==> src/rtl/inst_fetch_bus_pkg.sv <==
`default_nettype none
// ============================================================================
//  Module      : inst_fetch_bus_pkg
//  Description : Shared pipe types and constants for the instruction fetch bus
//                master (state encoding, invalid-instruction word, counter width).
//  Revision    : 1.0 - initial release
// ============================================================================
package inst_fetch_bus_pkg;

    typedef enum logic [0:0] {
        IDLE = 1'b0,
        WAIT = 1'b1
    } fetch_state_e;

    // Same encoding the fetch stage uses for "no valid instruction".
    localparam logic [31:0] INSTRUCTION_INVALID = 32'hFFFF_FFFF;

    function automatic int timeout_width(input int cycles);
        return ($clog2(cycles) > 0) ? $clog2(cycles) : 1;
    endfunction

endpackage
`default_nettype wire

==> src/rtl/inst_fetch_bus_if.sv <==
`default_nettype none
// ============================================================================
//  Module      : inst_fetch_bus_if
//  Description : Single-word read instruction bus between the fetch bus master
//                and the instruction memory slave.
//  Revision    : 1.0 - initial release
// ============================================================================
interface inst_fetch_bus_if;
    logic [31:0] busAddress;
    logic        busRequest;
    logic        busAck;
    logic        busError;
    logic [31:0] busReadData;

    modport master (
        output busAddress,
        output busRequest,
        input  busAck,
        input  busError,
        input  busReadData
    );

    modport slave (
        input  busAddress,
        input  busRequest,
        output busAck,
        output busError,
        output busReadData
    );
endinterface
`default_nettype wire

==> src/rtl/inst_fetch_timeout.sv <==
`default_nettype none
// ============================================================================
//  Module      : inst_fetch_timeout
//  Description : Bus wait-cycle counter; flags expiry on the last allowed WAIT
//                cycle so the master can abandon the transaction.
//  Revision    : 1.0 - initial release
// ============================================================================
module inst_fetch_timeout
    import inst_fetch_bus_pkg::*;
#(
    parameter int TIMEOUT_CYCLES = 16
) (
    input  logic clk,
    input  logic rst,
    input  logic start,
    input  logic active,
    output logic expired
);

    localparam int              CW      = timeout_width(TIMEOUT_CYCLES);
    localparam logic [CW-1:0]   c_limit = CW'(TIMEOUT_CYCLES - 1);

    logic [CW-1:0] r_count;

    always_ff @(posedge clk) begin
        if (rst || start) begin
            r_count <= '0;
        end else if (active && (r_count != c_limit)) begin
            r_count <= r_count + 1'b1;
        end
    end

    assign expired = active && (r_count == c_limit);

endmodule
`default_nettype wire

==> src/rtl/inst_fetch_bus.sv <==
`default_nettype none
// ============================================================================
//  Module      : inst_fetch_bus
//  Description : Instruction-side bus master with one address-tagged result
//                register. Optional bus timeout enabled by INST_FETCH_TIMEOUT_EN.
//  Revision    : 1.0 - initial release
// ============================================================================
module inst_fetch_bus
    import inst_fetch_bus_pkg::*;
#(
    parameter int          TIMEOUT_CYCLES    = 16,
    parameter logic [31:0] RESET_INSTRUCTION = INSTRUCTION_INVALID
) (
    input  logic                    clk,
    input  logic                    rst,
    input  logic [31:0]             fetchAddress,
    input  logic                    fetchEnable,
    input  logic                    fetchFlush,
    output logic                    fetchBusy,
    output logic [31:0]             currentInstruction,
    output logic                    fetchError,
    inst_fetch_bus_if.master        bus
);

    fetch_state_e r_state;
    logic         r_result_valid;
    logic [31:0]  r_result_tag;
    logic [31:0]  r_req_tag;
    logic [31:0]  r_bus_address;
    logic         r_bus_request;
    logic [31:0]  r_current_instruction;
    logic         r_fetch_error;
    logic         r_discard_pending;

    logic w_hit;
    logic w_issue;
    logic w_in_wait;
    logic w_timeout;
    logic w_complete;
    logic w_drop;

    assign w_hit      = r_result_valid && (r_result_tag == fetchAddress);
    assign fetchBusy  = fetchEnable && !w_hit;
    assign w_in_wait  = (r_state == WAIT);
    assign w_issue    = (r_state == IDLE) && fetchEnable && !w_hit && !fetchFlush;
    assign w_complete = w_in_wait && (bus.busAck || bus.busError || w_timeout);
    // A flush arriving with the response discards it just like an earlier flush.
    assign w_drop     = r_discard_pending || fetchFlush;

`ifdef INST_FETCH_TIMEOUT_EN
    inst_fetch_timeout #(
        .TIMEOUT_CYCLES (TIMEOUT_CYCLES)
    ) u_timeout (
        .clk     (clk),
        .rst     (rst),
        .start   (w_issue),
        .active  (w_in_wait),
        .expired (w_timeout)
    );
`else
    logic [31:0] w_unused_timeout_cycles;
    assign w_unused_timeout_cycles = 32'(TIMEOUT_CYCLES);
    assign w_timeout = 1'b0;
`endif

    always_ff @(posedge clk) begin
        if (rst) begin
            r_state               <= IDLE;
            r_bus_request         <= 1'b0;
            r_bus_address         <= '0;
            r_current_instruction <= RESET_INSTRUCTION;
            r_fetch_error         <= 1'b0;
            r_result_valid        <= 1'b0;
            r_result_tag          <= '0;
            r_req_tag             <= '0;
            r_discard_pending     <= 1'b0;
        end else begin
            if (fetchFlush) begin
                r_result_valid <= 1'b0;
            end
            case (r_state)
                IDLE: begin
                    if (w_issue) begin
                        r_bus_address <= {fetchAddress[31:2], 2'b00};
                        r_req_tag     <= fetchAddress;
                        r_bus_request <= 1'b1;
                        r_state       <= WAIT;
                    end
                end
                WAIT: begin
                    if (w_complete) begin
                        if (!w_drop) begin
                            r_result_tag   <= r_req_tag;
                            r_result_valid <= 1'b1;
                            // Priority: error, then ack, then timeout.
                            if (bus.busError) begin
                                r_current_instruction <= RESET_INSTRUCTION;
                                r_fetch_error         <= 1'b1;
                            end else if (bus.busAck) begin
                                r_current_instruction <= bus.busReadData;
                                r_fetch_error         <= 1'b0;
                            end else begin
                                r_current_instruction <= RESET_INSTRUCTION;
                                r_fetch_error         <= 1'b1;
                            end
                        end
                        r_bus_request     <= 1'b0;
                        r_discard_pending <= 1'b0;
                        r_state           <= IDLE;
                    end else if (fetchFlush) begin
                        r_discard_pending <= 1'b1;
                    end
                end
                default: r_state <= IDLE;
            endcase
        end
    end

    assign bus.busAddress     = r_bus_address;
    assign bus.busRequest     = r_bus_request;
    assign currentInstruction = r_current_instruction;
    assign fetchError         = r_fetch_error;

endmodule
`default_nettype wire
==> src/flat_wrapper.sv <==
// flat-port wrapper written by rule: the top's interface ports become plain ports
module inst_fetch_bus_flat import inst_fetch_bus_pkg::*;
#(
    parameter int          TIMEOUT_CYCLES    = 16,
    parameter logic [31:0] RESET_INSTRUCTION = INSTRUCTION_INVALID
)
  (clk, rst, fetchAddress, fetchEnable, fetchFlush, fetchBusy, currentInstruction, fetchError, bus_busAddress, bus_busRequest, bus_busAck, bus_busError, bus_busReadData);
  inst_fetch_bus_if bus_i ();
  input  logic clk;
  input  logic rst;
  input  logic [31:0] fetchAddress;
  input  logic fetchEnable;
  input  logic fetchFlush;
  output logic fetchBusy;
  output logic [31:0] currentInstruction;
  output logic fetchError;
  output wire logic [$bits(bus_i.busAddress)-1:0] bus_busAddress;
  output wire logic [$bits(bus_i.busRequest)-1:0] bus_busRequest;
  input wire logic [$bits(bus_i.busAck)-1:0] bus_busAck;
  input wire logic [$bits(bus_i.busError)-1:0] bus_busError;
  input wire logic [$bits(bus_i.busReadData)-1:0] bus_busReadData;
  assign bus_busAddress = bus_i.busAddress;
  assign bus_busRequest = bus_i.busRequest;
  assign bus_i.busAck = bus_busAck;
  assign bus_i.busError = bus_busError;
  assign bus_i.busReadData = bus_busReadData;
  inst_fetch_bus #(.TIMEOUT_CYCLES(TIMEOUT_CYCLES), .RESET_INSTRUCTION(RESET_INSTRUCTION)) u_core (.clk(clk), .rst(rst), .fetchAddress(fetchAddress), .fetchEnable(fetchEnable), .fetchFlush(fetchFlush), .fetchBusy(fetchBusy), .currentInstruction(currentInstruction), .fetchError(fetchError), .bus(bus_i));
endmodule
==> config.mk <==
export PLATFORM = asap7
export DESIGN_NAME = inst_fetch_bus_flat
export DESIGN_NICKNAME = d
export VERILOG_FILES = /design/src/rtl/inst_fetch_bus_pkg.sv /design/src/rtl/inst_fetch_bus_if.sv /design/src/rtl/inst_fetch_timeout.sv /design/src/rtl/inst_fetch_bus.sv /design/src/flat_wrapper.sv
export SDC_FILE = /design/constraint.sdc
export NUM_CORES = 1
export LEC_CHECK = 0
export BUFFER_PORTS_ARGS = -buffer_cell BUFx3_ASAP7_75t_R
export CORE_ASPECT_RATIO = 0.6
export CORE_MARGIN = 2
export CORE_UTILIZATION = 49
export CORNER = BC
export DETAILED_ROUTE_END_ITERATION = 12
export PLACE_DENSITY = 0.86
export REMOVE_ABC_BUFFERS = 1
export SLEW_MARGIN = 0
export SYNTH_ARGS = -nofsm -noshare
export SYNTH_HDL_FRONTEND = slang
export SYNTH_SLANG_ARGS = --single-unit
==> constraint.sdc <==
# times in ps, capacitances in fF
create_clock -name clk -period 220 [get_ports clk]
set_input_delay 11 -clock clk [delete_from_list [all_inputs] [get_ports clk]]
set_output_delay 11 -clock clk [all_outputs]
set_load 5 [all_outputs]
==> results of run 1 <==
[cell families after synthesis]
kind of cell	after synthesis
buffers and inverters	141
flip-flops	101
XOR/XNOR	23
other	1
AND/OR/NAND/NOR	122
AO/OA/AOI/OAI	143
[critical path: stages (launching register included)]
cell and delay (ps):
DFFHQNx1 44, XNOR2x2 26, OR4x1 28, OR4x1 26
OR5x1 35, BUFx6f 16, AND2x4 13, BUFx6f 13
[sequential cells by signal, summed over array words and instances (netlist names)]
signal and count:
u_core.r_state 1, u_core.fetchError 1, u_core.bus.busAddress 1, u_core.r_result_tag 32, u_core.currentInstruction 32, u_core.r_result_valid 1
u_core.r_discard_pending 1, u_core.bus.busRequest 1, u_core.r_req_tag 31
[area by class of cell]
class,instances,share of cell area (%)
clock buffers,12,1.99
tie cells,2,0.0956
multi-input cells,288,32.2
well taps,66,2.10
repair buffers,297,27.9
flip-flops and latches,101,32.2
clock inverters,2,0.159
inverters,71,3.39
[worst max path at each step]
stage | startpoint | end | slack (ps) | cells past startpoint
after floorplan | u_core.r_result_tag[13] | u_core.bus.busAddress[31] | -97 | 6
after global placement | u_core.r_result_tag[21] | u_core.r_req_tag[28] | -26 | 7
after detailed placement | u_core.r_result_tag[21] | u_core.r_req_tag[25] | -27 | 7
after CTS | u_core.r_result_tag[25] | fetchBusy | -49 | 7
after global routing | u_core.r_result_tag[20] | fetchBusy | -51 | 7
final | u_core.r_result_tag[25] | fetchBusy | -43 | 7
[layer usage]
metal,wire length (um),up-vias,GRT usage (%)
M4,209,128,2.97
M3,810,441,16.9
M6,0,0,0
M5,147,0,3.65
M1,-,2199,-
M2,634,2929,18.3
M7,0,-,0
[synthesized netlist by cell type (all sizes together)]
cell type,number
AOI211,1
OR3,35
OR5,3
INV,71
AOI21,2
DFFHQN,101
AO22,2
BUF,70
XNOR2,23
AND2,1
OA21,2
TIELO,1
NOR2,5
AND3,2
OAI22,2
AO21,69
NAND2,35
OR4,6
OR2,35
OA211,65
[report_power, final]
group / internal, W / total [W] / leakage, nW / switching [W]
registers: 0.000721 / 0.000732 / 15.2 / 0.0000115
logic: 0.000171 / 0.000305 / 51.5 / 0.000133
clock network: 0.000225 / 0.000456 / 1.70 / 0.000232
[what timing repair did]
action | CTS | global route
hold buffers | 107 | 4
setup buffers | 6 | 0
gates cloned | 5 | 0
setup endpoints to repair | 34 | 35
endpoints found under the hold margin | 68 | 4
pin swaps | 11 | 4
gates resized for setup | 21 | 2
[stage by stage]
stage / instance area, sq um / util, % / setup slack, ps / setup TNS [ps] / total power (W)
finish: 91.5 / 68.1 / -43.2 / -1039 / 0.00149
global route: 91.5 / 68.1 / -50.7 / -1246 / 0.00152
CTS: 91.0 / 67.8 / -48.9 / -1147 / 0.00149
detailed placement: 79.5 / 59.3 / -27.0 / -800 / 0.00101
global placement: 79.5 / 59.3 / -25.7 / -764 / 0.00101
floorplan: 62.0 / - / -96.7 / -4928 / 0.000910
==> results_dict.tcl, run 1 <==
set metrics [dict create \
    grt_use_total_pct 8.56 \
    ant_nets 0 \
    rr_startpoint "u_core.r_result_tag[25]" \
    fin_cells 839 \
    r2r_cells 9 \
    finalClockSkew_ps 4.57 \
    max_slew_margin_pct 60.5 \
    ys_ff_latch 101 \
    drv_slew 0 \
    clk_path_buf_depth 2 \
    synthSimpleGateAreaFrac_pct 16.1 \
    final_common_cell "BUFx3" \
    startpoint_type "flip-flop" \
    finalNetCount 840 \
    grt_max_degree 66 \
    synth_top_area_share_pct 43.6 \
    die_w_um 19.2 \
    synth_top_cell_by_area "DFFHQNx1" \
    rsz0062_at_grt "yes" \
    hold_class "input port to flip-flop" \
    hold_violations 0 \
    synth_cell_types 22 \
    num_vias 5697 \
    worstMarginPinSlew_ps 127 \
    synthToLayoutAreaGrowth_pct 35.3 \
    diodes 0 \
    violations "negative setup slack" \
    r2r_slack_ps -35 \
    row_count 33 \
    maxCapViolations 0 \
    ir_drop_mv 6.58 \
    setup_ws_ps -43.2 \
    gr-total-overflow 0 \
    route.detailed.drc 0 \
    die_h_um 13.1 \
    gp_congestion 0.523 \
    drtPass1Iterations 4 \
    holdPathStages 4 \
    hold_end "u_core.currentInstruction[29]" \
    placed_cells 703 \
    clock_sinks 101 \
    avgSynthCellArea_sq_um 0.127 \
    setup_viol 35 \
    worstPathRequired_ps 209 \
    synth_compound_area_share_pct 21.9 \
    netlist_area_sq_um 67.6 \
    cp.arrival_ps 252 \
    wl_um 1800 \
    power.leakage_nw 68.4 \
    cts_buffers 9 \
    port-buffer-count 134 \
    coreArea_sq_um 134 \
    worst_hold_slack_ps 0.132 \
    cts-htree-levels 3 \
    dpl.hpwl_um 1210 \
    grt_pass1_wl_um 2760 \
    grt_pass1_vias 5440 \
    r2r-end "u_core.r_req_tag[1]" \
    synth_comb_area_leader "compound AO/OA/AOI/OAI gates" \
    path_max_fanout 2 \
    ioPinCount 137 \
    synth-adder-area-share_pct 0 \
    synthTopCellsByArea "DFFHQNx1 (44%), OA211x2 (11%), AO21x1 (8.9%)" \
    fin_crit_sh_pct 120 \
    final_cell_mix "BUFx3 (170), BUFx2 (111), DFFHQNx1 (101)" \
    critPathKind "flip-flop to output port" \
    cp-end-kind "output port" \
    clkLatencyLatePin_ps 50 \
    clk_pin_slew_ps 23 \
    timing.fmax_mhz 3800 \
    root_buffer "BUFx4" \
    routed_via_density 6.79 \
    cts_tree "built" \
    synthXorXnorAreaFrac_pct 5.46 \
    synth_warnings 1 \
    syn_inst 531 \
    finalCriticalPeriod_ps 263 \
    die-area_sq_um 251 \
    drt_iter0_drc 144 \
    min_from "bus_busReadData[29]" \
    wl_per_cell_um 2.15 \
    seq_area_sq_um 29.5 \
    fillers 618 \
    yosysSeqAreaShare_pct 43.6 \
    layout-drive-gt1-share_pct 56.7 \
    outcome "finished, violations left" \
    powerDensity_nw_per_um2 16300 \
    start_util_pct 50.4 \
    multi_input_area_sq_um 29.4 \
]
(Power assumes the default switching activity.)
==> run 2: changes to the inputs <==
- CELL_PAD_IN_SITES_DETAIL_PLACEMENT: default -> 1
- CELL_PAD_IN_SITES_GLOBAL_PLACEMENT: default -> 1
- CORE_UTILIZATION: 49 -> 38
- PLACE_DENSITY: 0.86 -> 0.87
- REMOVE_ABC_BUFFERS: 1 -> default
==> run 2 against run 1 <==
The run still ends with negative setup slack unresolved. Critical endpoint unchanged. Sequential power hardly changed. Worst setup slack worse by 2.9 ps. Final cell count is 1.5% higher. Combinational power is 2% higher. Routed wire length is 12% higher. Die area increased by 21%. Clock power fell by 3%. Count of clock-buffer cells in the layout rose by 1. Flip-flop and latch count unchanged. Final area stayed put. Power decreased by 0.35%. Register-to-register slack worse by 7 ps.
==> results_dict.tcl, run 2 (same netlist as run 1, synthesis figures left out) <==
set metrics [dict create \
    outcome "finished, violations left" \
    violations "negative setup slack" \
    crit_slowest_cell "DFFHQNx1" \
    seqPwrFrac_pct 49.2 \
    ant_nets 0 \
    hold_class "input port to flip-flop" \
    gp_congestion 0.534 \
    finalNetCount 844 \
    diodes 0 \
    place_ws_ps -20.9 \
    min_from "bus_busReadData[26]" \
    startpoint_type "flip-flop" \
    finalClockSkew_ps 3.78 \
    switching_share_pct 25.8 \
    cp-end-kind "output port" \
    worstMarginPinSlew_ps 124 \
    power.leakage_nw 67.0 \
    utilization_pct 53.5 \
    grt_use_total_pct 7.85 \
    num_vias 5710 \
    rsz0062_at_grt "yes" \
    path_max_fanout 2 \
    grt_pass1_wl_um 3090 \
    wl_m3_um 932 \
    critical_path_buf_inv_count 2 \
    port-buffer-count 134 \
    route.detailed.drc 0 \
    grt_pass1_vias 5688 \
    die_h_um 14.3 \
    critical_path.max_stage_delay_ps 44 \
    intPower_w 0.00110 \
    drtPass1Iterations 4 \
    power_switching_w 0.000383 \
    placed_cells 712 \
    cp.arrival_ps 255 \
    timing.fmax_mhz 3760 \
    coreArea_sq_um 171 \
    ioPinCount 137 \
    rr_startpoint "u_core.r_result_tag[19]" \
    die-area_sq_um 304 \
    setup_ws_ps -46.1 \
    m4WireLength_um 222 \
    finalCriticalPeriod_ps 266 \
    max_slew_margin_pct 61.2 \
    gr-total-overflow 0 \
    final_common_cell "BUFx3" \
    clock_sinks 101 \
    die_w_um 21.2 \
    start_util_pct 39.5 \
    worstSetupStartpoint "u_core.r_result_tag[19]" \
    fillers 1228 \
    critPathMostFrequentCell "BUFx6f" \
    pwr-share-clk_pct 29.9 \
    combPwrFrac_pct 20.9 \
    routed_via_density 6.70 \
    cp_top_family "simple AND/OR/NAND/NOR gates" \
    wl_per_cell_um 2.37 \
    grt_max_degree 66 \
    ir_drop_mv 3.83 \
    drv_slew 0 \
    dpl.hpwl_um 1370 \
    synthToLayoutAreaGrowth_pct 35.3 \
    drt_iter0_drc 115 \
    critPathKind "flip-flop to output port" \
    root_buffer "BUFx4" \
    layout-drive-gt1-share_pct 57.1 \
    fin_crit_sh_pct 121 \
    clk_path_buf_depth 2 \
    clk_pin_slew_ps 23 \
    worstPathRequired_ps 209 \
    wl_m2_um 730 \
    powerDensity_nw_per_um2 16300 \
    fin_cells 852 \
    r2r_slack_ps -42 \
    clkLatencyLatePin_ps 49 \
    maxCapViolations 0 \
    final_cell_mix "BUFx3 (170), BUFx2 (120), DFFHQNx1 (101)" \
    cp_cell_sequence "XNOR2x2 -> OR4x1 -> OR5x1 -> OR5x2 -> BUFx6f -> AND2x4 -> BUFx6f" \
    wl_um 2020 \
    row_count 37 \
    cts-htree-levels 3 \
    setup_viol 35 \
    cts_tree "built" \
    hold_violations 0 \
    tns_ps -1376 \
    cts_buffers 9 \
]
==> run 2: changes by cell type in the layout (fill, tap and decap cells not counted) <==
cell	before	now
BUFx12	2	1
OR5x1	3	2
BUFx12f	2	0
BUFx2	111	120
BUFx6f	13	12
OR5x2	0	1
==> run 2: stage by stage <==
step                hold WS (ps)  power (W)  cell area [sq um]
floorplan                   6.26   0.000937               67.6
global placement            19.4    0.00101               79.9
detailed placement          19.5    0.00102               79.9
CTS                      0.00513    0.00149               91.0
global route               0.128    0.00152               91.5
finish                      1.57    0.00149               91.5
==> run 2: final timing paths <==
kind,end,cells after the start
hold / removal,u_core.currentInstruction[26],4
setup / recovery,fetchBusy,7
hold reg to reg,u_core.r_result_tag[1],2
setup reg to reg,u_core.r_req_tag[7],9
==> run 2: what timing repair did <==
item | CTS | global route
hold buffers | 116 | 3
gates cloned | 2 | 0
hold endpoints to repair | 68 | 3
pin swaps | 1 | 12
setup buffers | 2 | 2
gates resized for setup | 12 | 4
endpoints found under the setup margin | 35 | 35
==> run 2: layout make-up <==
| class | instances | area [sq um] | area share (%) |
|---|---|---|---|
| clock buffers | 13 | 1.78 | 1.94 |
| clock inverters | 2 | 0.146 | 0.159 |
| inverters | 71 | 3.11 | 3.39 |
| multi-input cells | 288 | 29.5 | 32.2 |
| flip-flops and latches | 101 | 29.5 | 32.2 |
| well taps | 74 | 2.16 | 2.36 |
| tie cells | 2 | 0.0875 | 0.0956 |
| repair buffers | 301 | 25.3 | 27.7 |
==> run 2: worst register-to-register path, delay by kind of cell (launching register included) <==
family          cells  stage delay [ps]
compound gates      1               21
xor+xnor            1               28
buf+inv             3               51
flops               1               44
simple gates        4              110
==> run 2: power by group through the flow <==
stage               Sequential (W)  Combinational (W)  Clock (W)
floorplan                 0.000760           0.000177          0
global placement          0.000760           0.000253          0
detailed placement        0.000761           0.000256          0
CTS                       0.000733           0.000308   0.000447
global route              0.000734           0.000323   0.000463
finish                    0.000733           0.000311   0.000444
==> run 2: metal layers <==
layer,up-vias,GRT usage (%)
M1,2208,-
M2,3056,16.2
M3,331,15.3
M4,111,3.94
M5,4,3.07
M6,0,0
M7,-,0
==> run 3: changes to the inputs <==
- CORE_UTILIZATION: 38 -> 35
- PLACE_DENSITY: 0.87 -> 0.82
==> run 3 against run 2 <==
The run still ends with negative setup slack unresolved. Largest cell class unchanged. Largest power group unchanged. Combinational power increased by 3%. Via count increased by 2.7%. Count of clock-buffer cells in the layout increased by 1. Global-route usage decreased by 0.12 points.
==> results_dict.tcl, run 3 (same netlist as run 1, synthesis figures left out) <==
set metrics [dict create \
    grt_pass1_vias 5763 \
    cts-htree-levels 3 \
    root_buffer "BUFx4" \
    ant_nets 0 \
    path_max_fanout 2 \
    synthToLayoutAreaGrowth_pct 37.4 \
    cts_buffers 9 \
    violations "negative setup slack" \
    utilization_pct 49.3 \
    gp_congestion 0.558 \
    hold_class "input port to flip-flop" \
    cp_cell_sequence "XNOR2x2 -> OR4x1 -> OR5x1 -> OR5x1 -> BUFx6f -> AND2x4 -> BUFx6f" \
    finalClockSkew_ps 4.22 \
    p_total_w 0.00157 \
    wl_um 2100 \
    final_area_sq_um 92.9 \
    critical_path.max_stage_delay_ps 43 \
    num_vias 5865 \
    m4WireLength_um 230 \
    combPwrFrac_pct 20.3 \
    power_switching_w 0.000400 \
    ioPinCount 137 \
    place_ws_ps -23.0 \
    row_count 39 \
    maxCapViolations 0 \
    clk_path_buf_depth 2 \
    cp-end-kind "output port" \
    wl_m2_um 775 \
    coreArea_sq_um 188 \
    setup_ws_ps -42.1 \
    wl_m3_um 947 \
    max_slew_margin_pct 69.5 \
    diodes 0 \
    worstMarginPinSlew_ps 97.6 \
    start_util_pct 35.9 \
    cts_tree "built" \
    finalNetCount 855 \
    grt_pass1_wl_um 3150 \
    placedInstanceArea_sq_um 79.4 \
    clk_pin_slew_ps 23 \
    outcome "finished, violations left" \
    die_w_um 21.9 \
    switching_share_pct 25.5 \
    grt_max_degree 64 \
    final_cell_mix "BUFx3 (163), BUFx2 (138), DFFHQNx1 (101)" \
    startpoint_type "flip-flop" \
    rsz0062_at_grt "yes" \
    crit_slowest_cell "DFFHQNx1" \
    powerDensity_nw_per_um2 16900 \
    cp.arrival_ps 251 \
    drv_slew 0 \
    final_common_cell "BUFx3" \
    grt_use_total_pct 7.73 \
    intPower_w 0.00117 \
    fin_crit_sh_pct 119 \
    hold_violations 0 \
    layout-drive-gt1-share_pct 57.6 \
    die_h_um 14.8 \
    wl_per_cell_um 2.42 \
    critPathKind "flip-flop to output port" \
    clock_sinks 101 \
    clkLatencyLatePin_ps 51 \
    drtPass1Iterations 4 \
    route.detailed.drc 0 \
    power.leakage_nw 67.3 \
    timing.fmax_mhz 3820 \
    ir_drop_mv 4.76 \
    worstPathRequired_ps 209 \
    gr-total-overflow 0 \
    dpl.hpwl_um 1380 \
    routed_via_density 6.76 \
    die-area_sq_um 324 \
    seqPwrFrac_pct 46.6 \
    port-buffer-count 134 \
    drt_iter0_drc 107 \
    pwr-share-clk_pct 33.1 \
    finalCriticalPeriod_ps 262 \
    setup_viol 35 \
]
## run 3: cell type report
cell class	count	area, sq um
fill	1280	95.3
inverter	71	3.11
clock buffer	14	2.22
multi-input combinational	288	29.4
timing repair buffer	312	26.1
tie	2	0.0875
tap	78	2.27
clock inverter	2	0.190
sequential	101	29.5
## run 3: per-stage QoR
stage                     hold slack, ps  std cells  setup TNS, ps
final                               3.10        868           -927
after global routing               0.241        868          -1097
after floorplan                     6.26        532           -317
after detailed placement            19.4        709           -669
after global placement              19.6        709           -557
after CTS                          0.848        868           -910
## run 3: critical path, delay by kind of cell, from the launching register on
family                    cells  cell delay [ps]
DFF                           1               43
xor gates and xnor gates      1               27
buffers and inverters         2               29
and+or+nand+nor               4              100
## run 3: timing repair
| item | 4_1_cts | 5_1_grt |
|---|---|---|
| setup buffers | 3 | 0 |
| pin swaps | 11 | 0 |
| hold buffers | 137 | 0 |
| gates resized for setup | 15 | 0 |
| hold endpoints to repair | 71 | 0 |
| gates cloned | 3 | 0 |
| endpoints found under the setup margin | 35 | 35 |
## run 3: power groups by stage
stage	Sequential (W)	Combinational, W	Clock (W)
2_1_floorplan	0.000760	0.000177	0
3_3_place_gp	0.000760	0.000253	0
3_5_place_dp	0.000761	0.000257	0
4_1_cts	0.000732	0.000317	0.000527
5_1_grt	0.000734	0.000331	0.000544
6_report	0.000732	0.000319	0.000520
## run 3: routing by layer
layer	share of wire [%]	up-vias	global-route usage (%)
M7	0	-	0
M6	0	0	0
M5	7.2	0	2.99
M4	11	114	3.51
M3	45	380	15.2
M2	37	3140	16.1
M1	-	2231	-
## run 3: path summary, 6_finish.rpt
check / cells after the start / start / end / slack (ps)
worst min register to register: 2 / u_core.bus.busRequest / u_core.bus.busRequest / 50
worst max register to register: 8 / u_core.r_result_tag[13] / u_core.r_req_tag[3] / -30
worst min-delay path: 4 / fetchAddress[16] / u_core.r_req_tag[16] / 3
worst max-delay path: 7 / u_core.r_result_tag[13] / fetchBusy / -42
